===== src/rtl/stage2_root_if.sv =====
// rtl/stage2_root_if.sv - stage 1 -> stage 2 -> stage 3 job/result bundle for the servo-angle pipeline
interface stage2_root_if;
  logic               start;
  logic [15:0]        L;
  logic [13:0]        M;
  logic signed [14:0] N;
  logic               busy;
  logic [15:0]        L_out;
  logic [13:0]        M_out;
  logic signed [14:0] N_out;
  logic [14:0]        R;
  logic               reach;
  logic               valid;

  modport master (
    output start, L, M, N,
    input  busy, L_out, M_out, N_out, R, reach, valid
  );

  modport slave (
    input  start, L, M, N,
    output busy, L_out, M_out, N_out, R, reach, valid
  );
endinterface


===== src/rtl/stage2_root.sv =====
// rtl/stage2_root.sv - servo pipeline stage 2: R = floor(sqrt(M^2 + N^2)) by restoring root, plus reach flag
module stage2_root #(
  parameter int ITER = 15
) (
  input logic          clock,
  input logic          rst,
  stage2_root_if.slave bus
);
  typedef enum logic [1:0] {IDLE, SQUARE, ROOT, DONE} state_t;

  state_t             state_q;
  logic [15:0]        l_hold_q;
  logic [13:0]        m_hold_q;
  logic signed [14:0] n_hold_q;
  logic [14:0]        n_abs_q;
  logic [29:0]        s_q;
  logic [16:0]        rem_q;
  logic [14:0]        root_q;
  logic [3:0]         cnt_q;
  logic               busy_q;
  logic               valid_q;
  logic               reach_q;
  logic [15:0]        l_out_q;
  logic [13:0]        m_out_q;
  logic signed [14:0] n_out_q;
  logic [14:0]        r_q;

  logic [14:0] n_abs_d;
  logic [18:0] rem_sh;
  logic [18:0] trial;
  logic [16:0] rem_d;
  logic [14:0] root_d;
  logic        reach_d;

  always_comb begin
    // -16384 negates to itself, which read unsigned is the wanted 16384
    n_abs_d = bus.N[14] ? (~bus.N + 15'd1) : bus.N;
    rem_sh  = {rem_q, s_q[29:28]};
    trial   = {2'b00, root_q, 2'b01};
    if (rem_sh >= trial) begin
      rem_d  = 17'(rem_sh - trial);
      root_d = {root_q[13:0], 1'b1};
    end else begin
      rem_d  = rem_sh[16:0];
      root_d = {root_q[13:0], 1'b0};
    end
    reach_d = (l_hold_q <= {1'b0, root_d});
  end

  always_ff @(posedge clock) begin
    if (!rst) begin
      state_q  <= IDLE;
      l_hold_q <= '0;
      m_hold_q <= '0;
      n_hold_q <= '0;
      n_abs_q  <= '0;
      s_q      <= '0;
      rem_q    <= '0;
      root_q   <= '0;
      cnt_q    <= '0;
      busy_q   <= 1'b0;
      valid_q  <= 1'b0;
      reach_q  <= 1'b0;
      l_out_q  <= '0;
      m_out_q  <= '0;
      n_out_q  <= '0;
      r_q      <= '0;
    end else begin
      case (state_q)
        IDLE: begin
          if (bus.start) begin
            l_hold_q <= bus.L;
            m_hold_q <= bus.M;
            n_hold_q <= bus.N;
            n_abs_q  <= n_abs_d;
            busy_q   <= 1'b1;
            state_q  <= SQUARE;
          end
        end
        SQUARE: begin
          s_q     <= 30'(m_hold_q) * 30'(m_hold_q) + 30'(n_abs_q) * 30'(n_abs_q);
          rem_q   <= '0;
          root_q  <= '0;
          cnt_q   <= '0;
          state_q <= ROOT;
        end
        ROOT: begin
          s_q    <= {s_q[27:0], 2'b00};
          rem_q  <= rem_d;
          root_q <= root_d;
          cnt_q  <= cnt_q + 4'd1;
          // Results land together with valid so stage 3 sees them in the pulse cycle
          if (cnt_q == 4'(ITER - 1)) begin
            l_out_q <= l_hold_q;
            m_out_q <= m_hold_q;
            n_out_q <= n_hold_q;
            r_q     <= root_d;
            reach_q <= reach_d;
            valid_q <= 1'b1;
            state_q <= DONE;
          end
        end
        DONE: begin
          valid_q <= 1'b0;
          busy_q  <= 1'b0;
          state_q <= IDLE;
        end
        default: state_q <= IDLE;
      endcase
    end
  end

  assign bus.busy  = busy_q;
  assign bus.valid = valid_q;
  assign bus.reach = reach_q;
  assign bus.L_out = l_out_q;
  assign bus.M_out = m_out_q;
  assign bus.N_out = n_out_q;
  assign bus.R     = r_q;
endmodule


===== src/flat_wrapper.sv =====
// flat-port wrapper written by rule: the top's interface ports become plain ports
module stage2_root_flat 
#(
  parameter int ITER = 15
)
  (clock, rst, bus_start, bus_L, bus_M, bus_N, bus_busy, bus_L_out, bus_M_out, bus_N_out, bus_R, bus_reach, bus_valid);
  stage2_root_if bus_i ();
  input logic clock;
  input logic rst;
  input wire logic [$bits(bus_i.start)-1:0] bus_start;
  input wire logic [$bits(bus_i.L)-1:0] bus_L;
  input wire logic [$bits(bus_i.M)-1:0] bus_M;
  input wire logic [$bits(bus_i.N)-1:0] bus_N;
  output wire logic [$bits(bus_i.busy)-1:0] bus_busy;
  output wire logic [$bits(bus_i.L_out)-1:0] bus_L_out;
  output wire logic [$bits(bus_i.M_out)-1:0] bus_M_out;
  output wire logic [$bits(bus_i.N_out)-1:0] bus_N_out;
  output wire logic [$bits(bus_i.R)-1:0] bus_R;
  output wire logic [$bits(bus_i.reach)-1:0] bus_reach;
  output wire logic [$bits(bus_i.valid)-1:0] bus_valid;
  assign bus_i.start = bus_start;
  assign bus_i.L = bus_L;
  assign bus_i.M = bus_M;
  assign bus_i.N = bus_N;
  assign bus_busy = bus_i.busy;
  assign bus_L_out = bus_i.L_out;
  assign bus_M_out = bus_i.M_out;
  assign bus_N_out = bus_i.N_out;
  assign bus_R = bus_i.R;
  assign bus_reach = bus_i.reach;
  assign bus_valid = bus_i.valid;
  stage2_root #(.ITER(ITER)) u_core (.clock(clock), .rst(rst), .bus(bus_i));
endmodule

===== config.mk =====
export PLATFORM = asap7
export DESIGN_NAME = stage2_root_flat
export DESIGN_NICKNAME = d
export VERILOG_FILES = /design/src/rtl/stage2_root_if.sv /design/src/rtl/stage2_root.sv /design/src/flat_wrapper.sv
export SDC_FILE = /design/constraint.sdc
export NUM_CORES = 1
export LEC_CHECK = 0
export BUFFER_PORTS_ARGS = -buffer_cell BUFx2_ASAP7_75t_R
export CORE_ASPECT_RATIO = 1.4
export CORE_UTILIZATION = 34
export CORNER = BC
export CTS_CLUSTER_DIAMETER = 10
export CTS_CLUSTER_SIZE = 28
export DETAILED_ROUTE_END_ITERATION = 7
export PLACE_DENSITY_LB_ADDON = 0.15
export SETUP_SLACK_MARGIN = 30.0
export SLEW_MARGIN = 20
export SYNTH_ARGS = -nofsm -noshare
export SYNTH_HDL_FRONTEND = slang
export SYNTH_SLANG_ARGS = --single-unit

===== constraint.sdc =====
# times in ps, capacitances in fF
create_clock -name clock -period 950 [get_ports clock]
set_input_delay 47.5 -clock clock [delete_from_list [all_inputs] [get_ports clock]]
set_output_delay 47.5 -clock clock [all_outputs]
set_load 2 [all_outputs]

==> report_table.html, run 1 <==
<table>
<tr><th>Metric</th><th>Value</th></tr>
<tr><th colspan="2">Drt</th></tr>
<tr><td>Number of violations reported at the end of detailed-routing iteration 0</td><td>536</td></tr>
<tr><td>Number of routed nets with antenna violations</td><td>0</td></tr>
<tr><td>First-pass iteration count of the detailed router</td><td>4</td></tr>
<tr><td>Avg Vias per Cell</td><td>6.97</td></tr>
<tr><td># DRC</td><td>0</td></tr>
<tr><td>DR vias</td><td>20734</td></tr>
<tr><td>DRT Wirelength</td><td>7150 um</td></tr>
<tr><td>Per-cell routed wire length</td><td>2.40 um</td></tr>
<tr><th colspan="2">Power</th></tr>
<tr><td>Reported leakage power</td><td>0.236 uW</td></tr>
<tr><td>Proportion of power drawn by flip-flops and latches</td><td>0.199</td></tr>
<tr><td>Power density over the cells</td><td>5790 nW/um^2</td></tr>
<tr><td>Comb power frac</td><td>0.606</td></tr>
<tr><td>Peak supply drop</td><td>3.62 mV</td></tr>
<tr><td>Clock group share of total power</td><td>0.195</td></tr>
<tr><td>Int Pwr</td><td>1110 uW</td></tr>
<tr><td>Net load switching power</td><td>783 uW</td></tr>
<tr><td>Fraction of power spent switching nets</td><td>0.413</td></tr>
<tr><th colspan="2">Logic synthesis</th></tr>
<tr><td>Post-synth net total</td><td>2838</td></tr>
<tr><td>Synth unique cells</td><td>42</td></tr>
<tr><td>Mapped cell area</td><td>304 sq um</td></tr>
<tr><td>Predominant post-synthesis flop cell</td><td>DFFHQNx1</td></tr>
<tr><td>Number of standard cells after synthesis</td><td>2566</td></tr>
<tr><td>Share of the yosys chip area belonging to registers</td><td>0.182</td></tr>
<tr><td>Fraction of registers with async set or reset after synthesis</td><td>0</td></tr>
<tr><td>Mean Syn Cell Area</td><td>0.118 sq um</td></tr>
<tr><td>Flip-flop and latch count after synthesis</td><td>190</td></tr>
<tr><td>Number of warnings reported in the yosys synthesis log</td><td>1</td></tr>
<tr><th colspan="2">Layout</th></tr>
<tr><td>Layout area overhead</td><td>7.74%</td></tr>
<tr><td>Commonest non-fill, non-tap cell in the layout</td><td>INVx1</td></tr>
<tr><td>Layout filler cell count</td><td>4428</td></tr>
<tr><td>Ant diodes</td><td>0</td></tr>
<tr><td>Nets@finish</td><td>2909</td></tr>
<tr><td>Final Instance Area</td><td>327 sq um</td></tr>
<tr><td>Proportion of layout cells with a drive suffix above 1</td><td>0.397</td></tr>
<tr><td>Most frequent cells in the layout</td><td>INVx1 (527), FAx1 (224), XNOR2x2 (209)</td></tr>
<tr><th colspan="2">STA</th></tr>
<tr><td>Hold Worst Slack</td><td>4.45 ps</td></tr>
<tr><td>Portion of the clock cycle consumed by the worst path in the final layout</td><td>0.855</td></tr>
<tr><td>Hold Fails Final Rpt</td><td>0</td></tr>
<tr><td>Max Fclk</td><td>1230 MHz</td></tr>
<tr><td>Setup violators final</td><td>0</td></tr>
<tr><td>Measured slew at the worst slew-check pin</td><td>183 ps</td></tr>
<tr><td>Max Slew Vio Count</td><td>0</td></tr>
<tr><td>Worst relative slew slack</td><td>0.428</td></tr>
<tr><td>Final critical delay including setup and external delays</td><td>812 ps</td></tr>
<tr><td>Unrepaired setup endpoints after global routing</td><td>no</td></tr>
<tr><td>Worst clock skew on the final layout</td><td>24.3 ps</td></tr>
<tr><td>Setup tns final</td><td>0 ps</td></tr>
<tr><th colspan="2">Setup path</th></tr>
<tr><td>Crit. End Element</td><td>flop</td></tr>
<tr><td>Critical path type</td><td>reg -&gt; reg</td></tr>
<tr><td>Internal reg-to-reg setup slack</td><td>138 ps</td></tr>
<tr><td>Startpoint Class</td><td>flop</td></tr>
<tr><td>Data required time of the critical path</td><td>1003 ps</td></tr>
<tr><td>Startpoint of the worst-slack reg-to-reg timing path</td><td>u_core.n_abs_q[1]</td></tr>
<tr><td>Data arrival time of the worst path</td><td>865 ps</td></tr>
<tr><td>Critical R2R Capture</td><td>u_core.s_q[29]</td></tr>
<tr><td>CP max FO</td><td>21</td></tr>
<tr><td>Launch point of the worst path</td><td>u_core.n_abs_q[1]</td></tr>
<tr><td>Depth of the worst register-to-register path</td><td>25</td></tr>
<tr><th colspan="2">Clock network</th></tr>
<tr><td>Post-CTS setup-driven buffer insertion count</td><td>0</td></tr>
<tr><td>H-tree levels</td><td>4</td></tr>
<tr><td>Clock-pin slew reported for the worst setup and hold paths after clock tree synthesis</td><td>14 ps</td></tr>
<tr><td>Longest Clk Path Bufs</td><td>2</td></tr>
<tr><td>Source-to-sink clock delay at the later pin of the worst-skew pair</td><td>79 ps</td></tr>
<tr><td>Clock Root Buffer</td><td>BUFx8</td></tr>
<tr><td>TritonCTS buffer count</td><td>17</td></tr>
<tr><td>Clock sink count</td><td>190</td></tr>
<tr><td>TritonCTS clock tree</td><td>built</td></tr>
<tr><th colspan="2">Placement</th></tr>
<tr><td>Placed cell areas</td><td>312 sq um</td></tr>
<tr><td>Half-perimeter wire length after detailed placement</td><td>5700 um</td></tr>
<tr><td>Quantity of I/O buffers inserted on ports</td><td>110</td></tr>
<tr><td>Gpl congestion</td><td>0.606</td></tr>
<tr><th colspan="2">GRT</th></tr>
<tr><td>Global-route wire length before repair</td><td>11000 um</td></tr>
<tr><td>GR Overflow Total</td><td>0</td></tr>
<tr><td>Overall Global Routing Usage</td><td>0.0861</td></tr>
<tr><td>Pin count of the biggest net entering global routing</td><td>133</td></tr>
<tr><td>Number of global-route vias before repair</td><td>20339</td></tr>
<tr><th colspan="2">Floorplan</th></tr>
<tr><td>Initial cell density of the core</td><td>0.343</td></tr>
<tr><td>Total die area</td><td>1020 sq um</td></tr>
<tr><td>Core Area</td><td>885 sq um</td></tr>
<tr><td>Overall die width</td><td>27.3 um</td></tr>
<tr><td>Vertical die dimension</td><td>37.4 um</td></tr>
<tr><td>Standard-cell row count</td><td>130</td></tr>
<tr><td>Ports</td><td>111</td></tr>
<tr><th colspan="2">Worst hold path</th></tr>
<tr><td>Endpoint, Worst Hold</td><td>u_core.m_hold_q[9]</td></tr>
<tr><td>Worst min-delay path category</td><td>in -&gt; reg</td></tr>
<tr><td>Worst hold start</td><td>bus_M[9]</td></tr>
<tr><td>Cell depth of the worst hold path</td><td>2</td></tr>
<tr><th colspan="2">Flow run</th></tr>
<tr><td>Count of max-cap constraint violations</td><td>0</td></tr>
<tr><th colspan="2">Outcome</th></tr>
<tr><td>Status</td><td>finished, final reports clean</td></tr>
</table>
==> kinds of logic (layout without fill, tap and decap cells) <==
family / Yosys count / after routing / synth area share
xor+xnor: 296 / 296 / 0.157
flops: 190 / 190 / 0.182
fa+ha+maj: 313 / 313 / 0.189
compound gates: 440 / 440 / 0.170
buf+inv: 686 / 770 / 0.115
simple gates: 641 / 641 / 0.187
==> final cells by class <==
cell class                      count  area, sq um  share of cell area
Tap cell                          326         9.51              0.0291
Clock inverter                     13         3.65              0.0111
Timing Repair Buffer              207         15.9              0.0485
Inverter                          531         23.3              0.0713
Multi-Input combinational cell   1690          213               0.653
Clock buffer                       19         5.86              0.0179
Sequential cell                   190         55.4               0.169
==> power by group through the flow <==
stage	logic, uW	clock network [uW]	registers, uW
floorplan	1080	0	365
global placement	1140	0	387
detailed placement	1150	0	387
CTS	1150	374	378
global route	1200	383	379
finish	1150	369	377
==> worst max path at each step <==
stage,end,slack [ps]
final,u_core.s_q[29],138
after global placement,u_core.s_q[29],158
after floorplan,u_core.s_q[29],208
after global routing,u_core.s_q[29],103
after CTS,u_core.s_q[29],128
after detailed placement,u_core.s_q[29],152
==> synthesized netlist by cell type (5+ instances only) <==
cell type  instances  area, sq um
OR4x1              9        0.919
OR2x2            105         9.19
OA211x2          177         20.6
OAI21x1           25         2.92
OR3x1             75         6.56
AO21x1            60         5.25
AO32x1            23         2.68
DFFHQNx1         190         55.4
NAND2x1          122         10.7
MAJx2             89         11.7
XNOR2x2          209         33.5
XNOR2x1            8         1.40
BUFx2            151         11.0
AND3x1            50         4.37
INVx1            527         23.1
FAx1             224         45.7
AND2x2            77         6.74
OA22x2             5        0.729
XOR2x2            79         12.7
AOI21x1           23         2.68
AO221x1           16         2.33
OA21x2            57         5.82
AOI22x1            6        0.875
OAI22x1            6        0.875
AO22x1            12         1.57
NOR2x1           192         16.8
AOI211x1          22         3.85
==> registers in the layout, indices dropped and copies added, names as in the netlist <==
signal / cells
u_core.l_hold_q: 16
u_core.bus.N_out: 15
u_core.state_q: 2
u_core.m_hold_q: 14
u_core.cnt_q: 4
u_core.bus.R: 15
u_core.bus.L_out: 16
u_core.root_q: 15
u_core.bus.valid: 1
u_core.n_abs_q: 15
u_core.bus.busy: 1
u_core.s_q: 30
u_core.bus.M_out: 14
u_core.bus.reach: 1
u_core.n_hold_q: 14
u_core.rem_q: 17
==> critical path: stages, from the launching register on <==
cell      delay [ps]
DFFHQNx1          95
NOR2x1            38
XNOR2x2           30
XNOR2x2           27
INVx1              9
FAx1              41
FAx1              36
INVx1             13
FAx1              30
INVx1             14
FAx1              31
INVx1             15
FAx1              33
INVx1             15
FAx1              42
INVx1             13
FAx1              76
OA22x2            39
OA211x2           28
OAI22x1           15
AOI211x1          32
OA22x2            26
OA211x2           23
XNOR2x2           21
OA21x2            14
OA211x2           19
==> per-layer routing <==
metal | wire [um] | track usage | part of all wire
M5 | 215 | 0.0214 | 0.030
M2 | 2540 | 0.175 | 0.35
M4 | 297 | 0.0118 | 0.042
M6 | 2 | 0.000246 | 0.00028
M3 | 4100 | 0.204 | 0.57
M7 | 6 | 0.000597 | 0.00084
==> stage by stage <==
step / std cells / total power (uW) / utilization / setup slack [ps]
floorplan: 2566 / 1440 / - / 208
global placement: 2876 / 1530 / 0.353 / 158
detailed placement: 2876 / 1530 / 0.353 / 152
CTS: 2975 / 1910 / 0.369 / 128
global route: 2976 / 1970 / 0.370 / 103
finish: 2976 / 1890 / 0.370 / 138
==> repair_timing <==
item,CTS,global route
resized for setup,0,0
hold buffers,67,0
hold endpoints to repair,40,0
(Power assumes the default switching activity.)
==> run 2, diff against run 1 <==
- CELL_PAD_IN_SITES_DETAIL_PLACEMENT: default -> 1
- CELL_PAD_IN_SITES_GLOBAL_PLACEMENT: default -> 2
- TNS_END_PERCENT: default -> 10
==> report_table.html, run 2 (synthesis results as in run 1) <==
<table>
<tr><th>Metric</th><th>Value</th></tr>
<tr><th colspan="2">Floorplan</th></tr>
<tr><td>Initial cell density of the core</td><td>0.343 (unchanged)</td></tr>
<tr><td>Vertical die dimension</td><td>37.4 um (unchanged)</td></tr>
<tr><td>Core Area</td><td>885 sq um (unchanged)</td></tr>
<tr><td>Overall die width</td><td>27.3 um (unchanged)</td></tr>
<tr><td>Total die area</td><td>1020 sq um (unchanged)</td></tr>
<tr><td>Standard-cell row count</td><td>130 (unchanged)</td></tr>
<tr><td>Ports</td><td>111 (unchanged)</td></tr>
<tr><th colspan="2">STA</th></tr>
<tr><td>Hold Fails Final Rpt</td><td>0 (unchanged)</td></tr>
<tr><td>Final critical delay including setup and external delays</td><td>815 ps (+3.14 ps)</td></tr>
<tr><td>Setup violators final</td><td>0 (unchanged)</td></tr>
<tr><td>Setup tns final</td><td>0 ps (unchanged)</td></tr>
<tr><td>Slack of the critical path</td><td>135 ps (-3.14 ps)</td></tr>
<tr><td>Max Fclk</td><td>1230 MHz (-0.38%)</td></tr>
<tr><td>Max Slew Vio Count</td><td>0 (unchanged)</td></tr>
<tr><td>Hold Worst Slack</td><td>0.0460 ps (-4.40 ps)</td></tr>
<tr><td>Unrepaired setup endpoints after global routing</td><td>no</td></tr>
<tr><td>Measured slew at the worst slew-check pin</td><td>196 ps (+12.8 ps)</td></tr>
<tr><td>Worst relative slew slack</td><td>0.388 (-0.0400)</td></tr>
<tr><td>Worst clock skew on the final layout</td><td>32.2 ps (+7.80 ps)</td></tr>
<tr><td>Portion of the clock cycle consumed by the worst path in the final layout</td><td>0.858 (+0.00330)</td></tr>
<tr><th colspan="2">Setup path</th></tr>
<tr><td>Startpoint Class</td><td>flop</td></tr>
<tr><td>Crit. End Element</td><td>flop</td></tr>
<tr><td>Critical path type</td><td>reg -&gt; reg</td></tr>
<tr><td>Slowest cell delay on critical path</td><td>96 ps (about the same)</td></tr>
<tr><td>Crit-path cells</td><td>OR2x2 &gt; FAx1 &gt; FAx1 &gt; INVx1 &gt; FAx1 &gt; INVx1 &gt; FAx1 &gt; INVx1 &gt; FAx1 &gt; INVx1 &gt; FAx1 &gt; INVx1 &gt; FAx1 &gt; INVx1 &gt; FAx1 &gt; OA22x2 &gt; OA211x2 &gt; OAI22x1 &gt; AOI211x1 &gt; OA22x2 &gt; OA211x2 &gt; XNOR2x2 &gt; OA21x2 &gt; OA211x2</td></tr>
<tr><td>Launch point of the worst path</td><td>u_core.n_abs_q[4]</td></tr>
<tr><td>CP max FO</td><td>21 (unchanged)</td></tr>
<tr><td>Number of buffer and inverter instances along the worst setup path</td><td>6 (unchanged)</td></tr>
<tr><td>Data required time of the critical path</td><td>1006 ps (+4 ps)</td></tr>
<tr><td>Internal reg-to-reg setup slack</td><td>135 ps (-3 ps)</td></tr>
<tr><td>CP dominant cell by count</td><td>FAx1</td></tr>
<tr><td>Depth of the worst register-to-register path</td><td>24 (-4.0%)</td></tr>
<tr><td>Critical R2R Capture</td><td>u_core.s_q[29]</td></tr>
<tr><td>CP max-delay cell</td><td>DFFHQNx1</td></tr>
<tr><td>Data arrival time of the worst path</td><td>872 ps (+7 ps)</td></tr>
<tr><td>Startpoint of the worst-slack reg-to-reg timing path</td><td>u_core.n_abs_q[4]</td></tr>
<tr><td>Family with the most delay on the worst path</td><td>adder cells</td></tr>
<tr><th colspan="2">Drt</th></tr>
<tr><td># DRC</td><td>0 (unchanged)</td></tr>
<tr><td>Per-cell routed wire length</td><td>2.74 um (+14%)</td></tr>
<tr><td>Routed M2 length</td><td>3030 um (+19%)</td></tr>
<tr><td>DRT Wirelength</td><td>8120 um (+13%)</td></tr>
<tr><td>Avg Vias per Cell</td><td>7.10 (+2.0%)</td></tr>
<tr><td>Uppermost metal layer occupied by signal nets</td><td>M7</td></tr>
<tr><td>DR vias</td><td>21073 (+1.6%)</td></tr>
<tr><td>Number of violations reported at the end of detailed-routing iteration 0</td><td>447 (-17%)</td></tr>
<tr><td>M3 Routed Length</td><td>4560 um (+11%)</td></tr>
<tr><td>M4 wire len</td><td>371 um (+25%)</td></tr>
<tr><td>First-pass iteration count of the detailed router</td><td>4 (unchanged)</td></tr>
<tr><td>Number of routed nets with antenna violations</td><td>0 (unchanged)</td></tr>
<tr><th colspan="2">Layout</th></tr>
<tr><td>Post-layout util</td><td>0.369 (-0.00100)</td></tr>
<tr><td>Registers with the most flip-flops</td><td>u_core.s_q (30), u_core.rem_q (17)</td></tr>
<tr><td>Ant diodes</td><td>0 (unchanged)</td></tr>
<tr><td>Most frequent cells in the layout</td><td>INVx1 (527), FAx1 (224), XNOR2x2 (209)</td></tr>
<tr><td>Commonest non-fill, non-tap cell in the layout</td><td>INVx1</td></tr>
<tr><td>Layout area overhead</td><td>7.44%</td></tr>
<tr><td>Max reg flops</td><td>30 (unchanged)</td></tr>
<tr><td>Register name with the most flops</td><td>u_core.s_q</td></tr>
<tr><td>Proportion of layout cells with a drive suffix above 1</td><td>0.395 (-0.00228)</td></tr>
<tr><td>Nets@finish</td><td>2899 (-0.34%)</td></tr>
<tr><th colspan="2">Clock network</th></tr>
<tr><td>Count of instances resized after the clock tree is built</td><td>0 (unchanged)</td></tr>
<tr><td>TritonCTS buffer count</td><td>17 (unchanged)</td></tr>
<tr><td>Clock sink count</td><td>190 (unchanged)</td></tr>
<tr><td>TritonCTS clock tree</td><td>built</td></tr>
<tr><td>Clock Root Buffer</td><td>BUFx8</td></tr>
<tr><td>H-tree levels</td><td>4 (unchanged)</td></tr>
<tr><td>Post-CTS setup-driven buffer insertion count</td><td>0 (unchanged)</td></tr>
<tr><td>Source-to-sink clock delay at the later pin of the worst-skew pair</td><td>86 ps (+7 ps)</td></tr>
<tr><td>Clock-pin slew reported for the worst setup and hold paths after clock tree synthesis</td><td>15 ps (about the same)</td></tr>
<tr><td>Longest Clk Path Bufs</td><td>2 (unchanged)</td></tr>
<tr><th colspan="2">Placement</th></tr>
<tr><td>Gpl congestion</td><td>0.594 (-1.9%)</td></tr>
<tr><td>Half-perimeter wire length after detailed placement</td><td>6490 um (+14%)</td></tr>
<tr><td>Quantity of I/O buffers inserted on ports</td><td>110 (unchanged)</td></tr>
<tr><td>Pre-CTS setup slack</td><td>151 ps (-0.722 ps)</td></tr>
<tr><th colspan="2">Power</th></tr>
<tr><td>Total power consumption of the routed design</td><td>1890 uW (about the same)</td></tr>
<tr><td>Power density over the cells</td><td>5810 nW/um^2 (+0.29%)</td></tr>
<tr><td>Reported leakage power</td><td>0.234 uW (-0.46%)</td></tr>
<tr><td>Peak supply drop</td><td>2.63 mV (-28%)</td></tr>
<tr><th colspan="2">GRT</th></tr>
<tr><td>Number of global-route vias before repair</td><td>20514 (+0.86%)</td></tr>
<tr><td>GR Overflow Total</td><td>0 (unchanged)</td></tr>
<tr><td>Overall Global Routing Usage</td><td>0.0974 (+0.0112)</td></tr>
<tr><td>Global-route wire length before repair</td><td>12200 um (+10%)</td></tr>
<tr><td>Pin count of the biggest net entering global routing</td><td>66 (-50%)</td></tr>
<tr><th colspan="2">Worst hold path</th></tr>
<tr><td>Worst min-delay path category</td><td>in -&gt; reg</td></tr>
<tr><td>Endpoint, Worst Hold</td><td>u_core.n_hold_q[3]</td></tr>
<tr><td>Worst hold start</td><td>bus_N[3]</td></tr>
<tr><td>Cell depth of the worst hold path</td><td>3 (+1)</td></tr>
<tr><th colspan="2">Flow run</th></tr>
<tr><td>Count of max-cap constraint violations</td><td>0 (unchanged)</td></tr>
<tr><th colspan="2">Outcome</th></tr>
<tr><td>Status</td><td>finished, final reports clean</td></tr>
</table>
run 2: cell types whose count changed in the layout (fill, tap and decap cells not counted), moves of 2 or more:
cell          before  now
BUFx2            177  167
CKINVDCx10         0    2
INVx8              3    0
CKINVDCx5p33       1    3
BUFx3             27   29
run 2: timing repair:
action | 4_1_cts | 5_1_grt
hold endpoints to repair | 39 | 7
hold buffers | 47 | 10
endpoints found under the setup margin | 0 | 0
run 2: through the flow:
step / std cells / cell area [sq um]
finish: 2966 / 326
CTS: 2956 / 325
detailed placement: 2877 / 312
global route: 2966 / 326
floorplan: 2566 / 304
global placement: 2877 / 312
run 2: how the worst max path moves through the flow:
stage	end	cells after the start
after floorplan	u_core.s_q[29]	27
after global placement	u_core.s_q[29]	24
after detailed placement	u_core.s_q[29]	24
after CTS	u_core.s_q[29]	23
after global routing	u_core.s_q[29]	24
final	u_core.s_q[29]	24
run 2: area by class of cell:
cell class	count	area [sq um]
clock buffers	18	5.42
repair buffers	197	14.9
fillers	5430	559
flip-flops and latches	190	55.4
clock inverters	14	4.21
well taps	326	9.51
multi-input cells	1690	213
inverters	531	23.3
run 2: report_power, final:
part           total, uW  internal (uW)  leakage, uW  switching [uW]
Clock                358            189      0.00734             169
Sequential           380            340       0.0311            40.7
Combinational       1160            572        0.196             584
run 2: per-layer routing:
metal,track usage,up-vias
M1,-,7703
M2,0.208,12533
M3,0.225,726
M4,0.0153,107
M5,0.0185,2
M6,0,2
M7,0,-
run 2: worst reg2reg max path: cells and delay by family (launching register included):
family                   cells  stage delay, ps
XOR/XNOR                     1              21
buffers and inverters        6              87
flip-flops                   1              96
adder cells (fa/ha/maj)      8             343
AO/OA/AOI/OAI                8             198
AND/OR/NAND/NOR              1              41
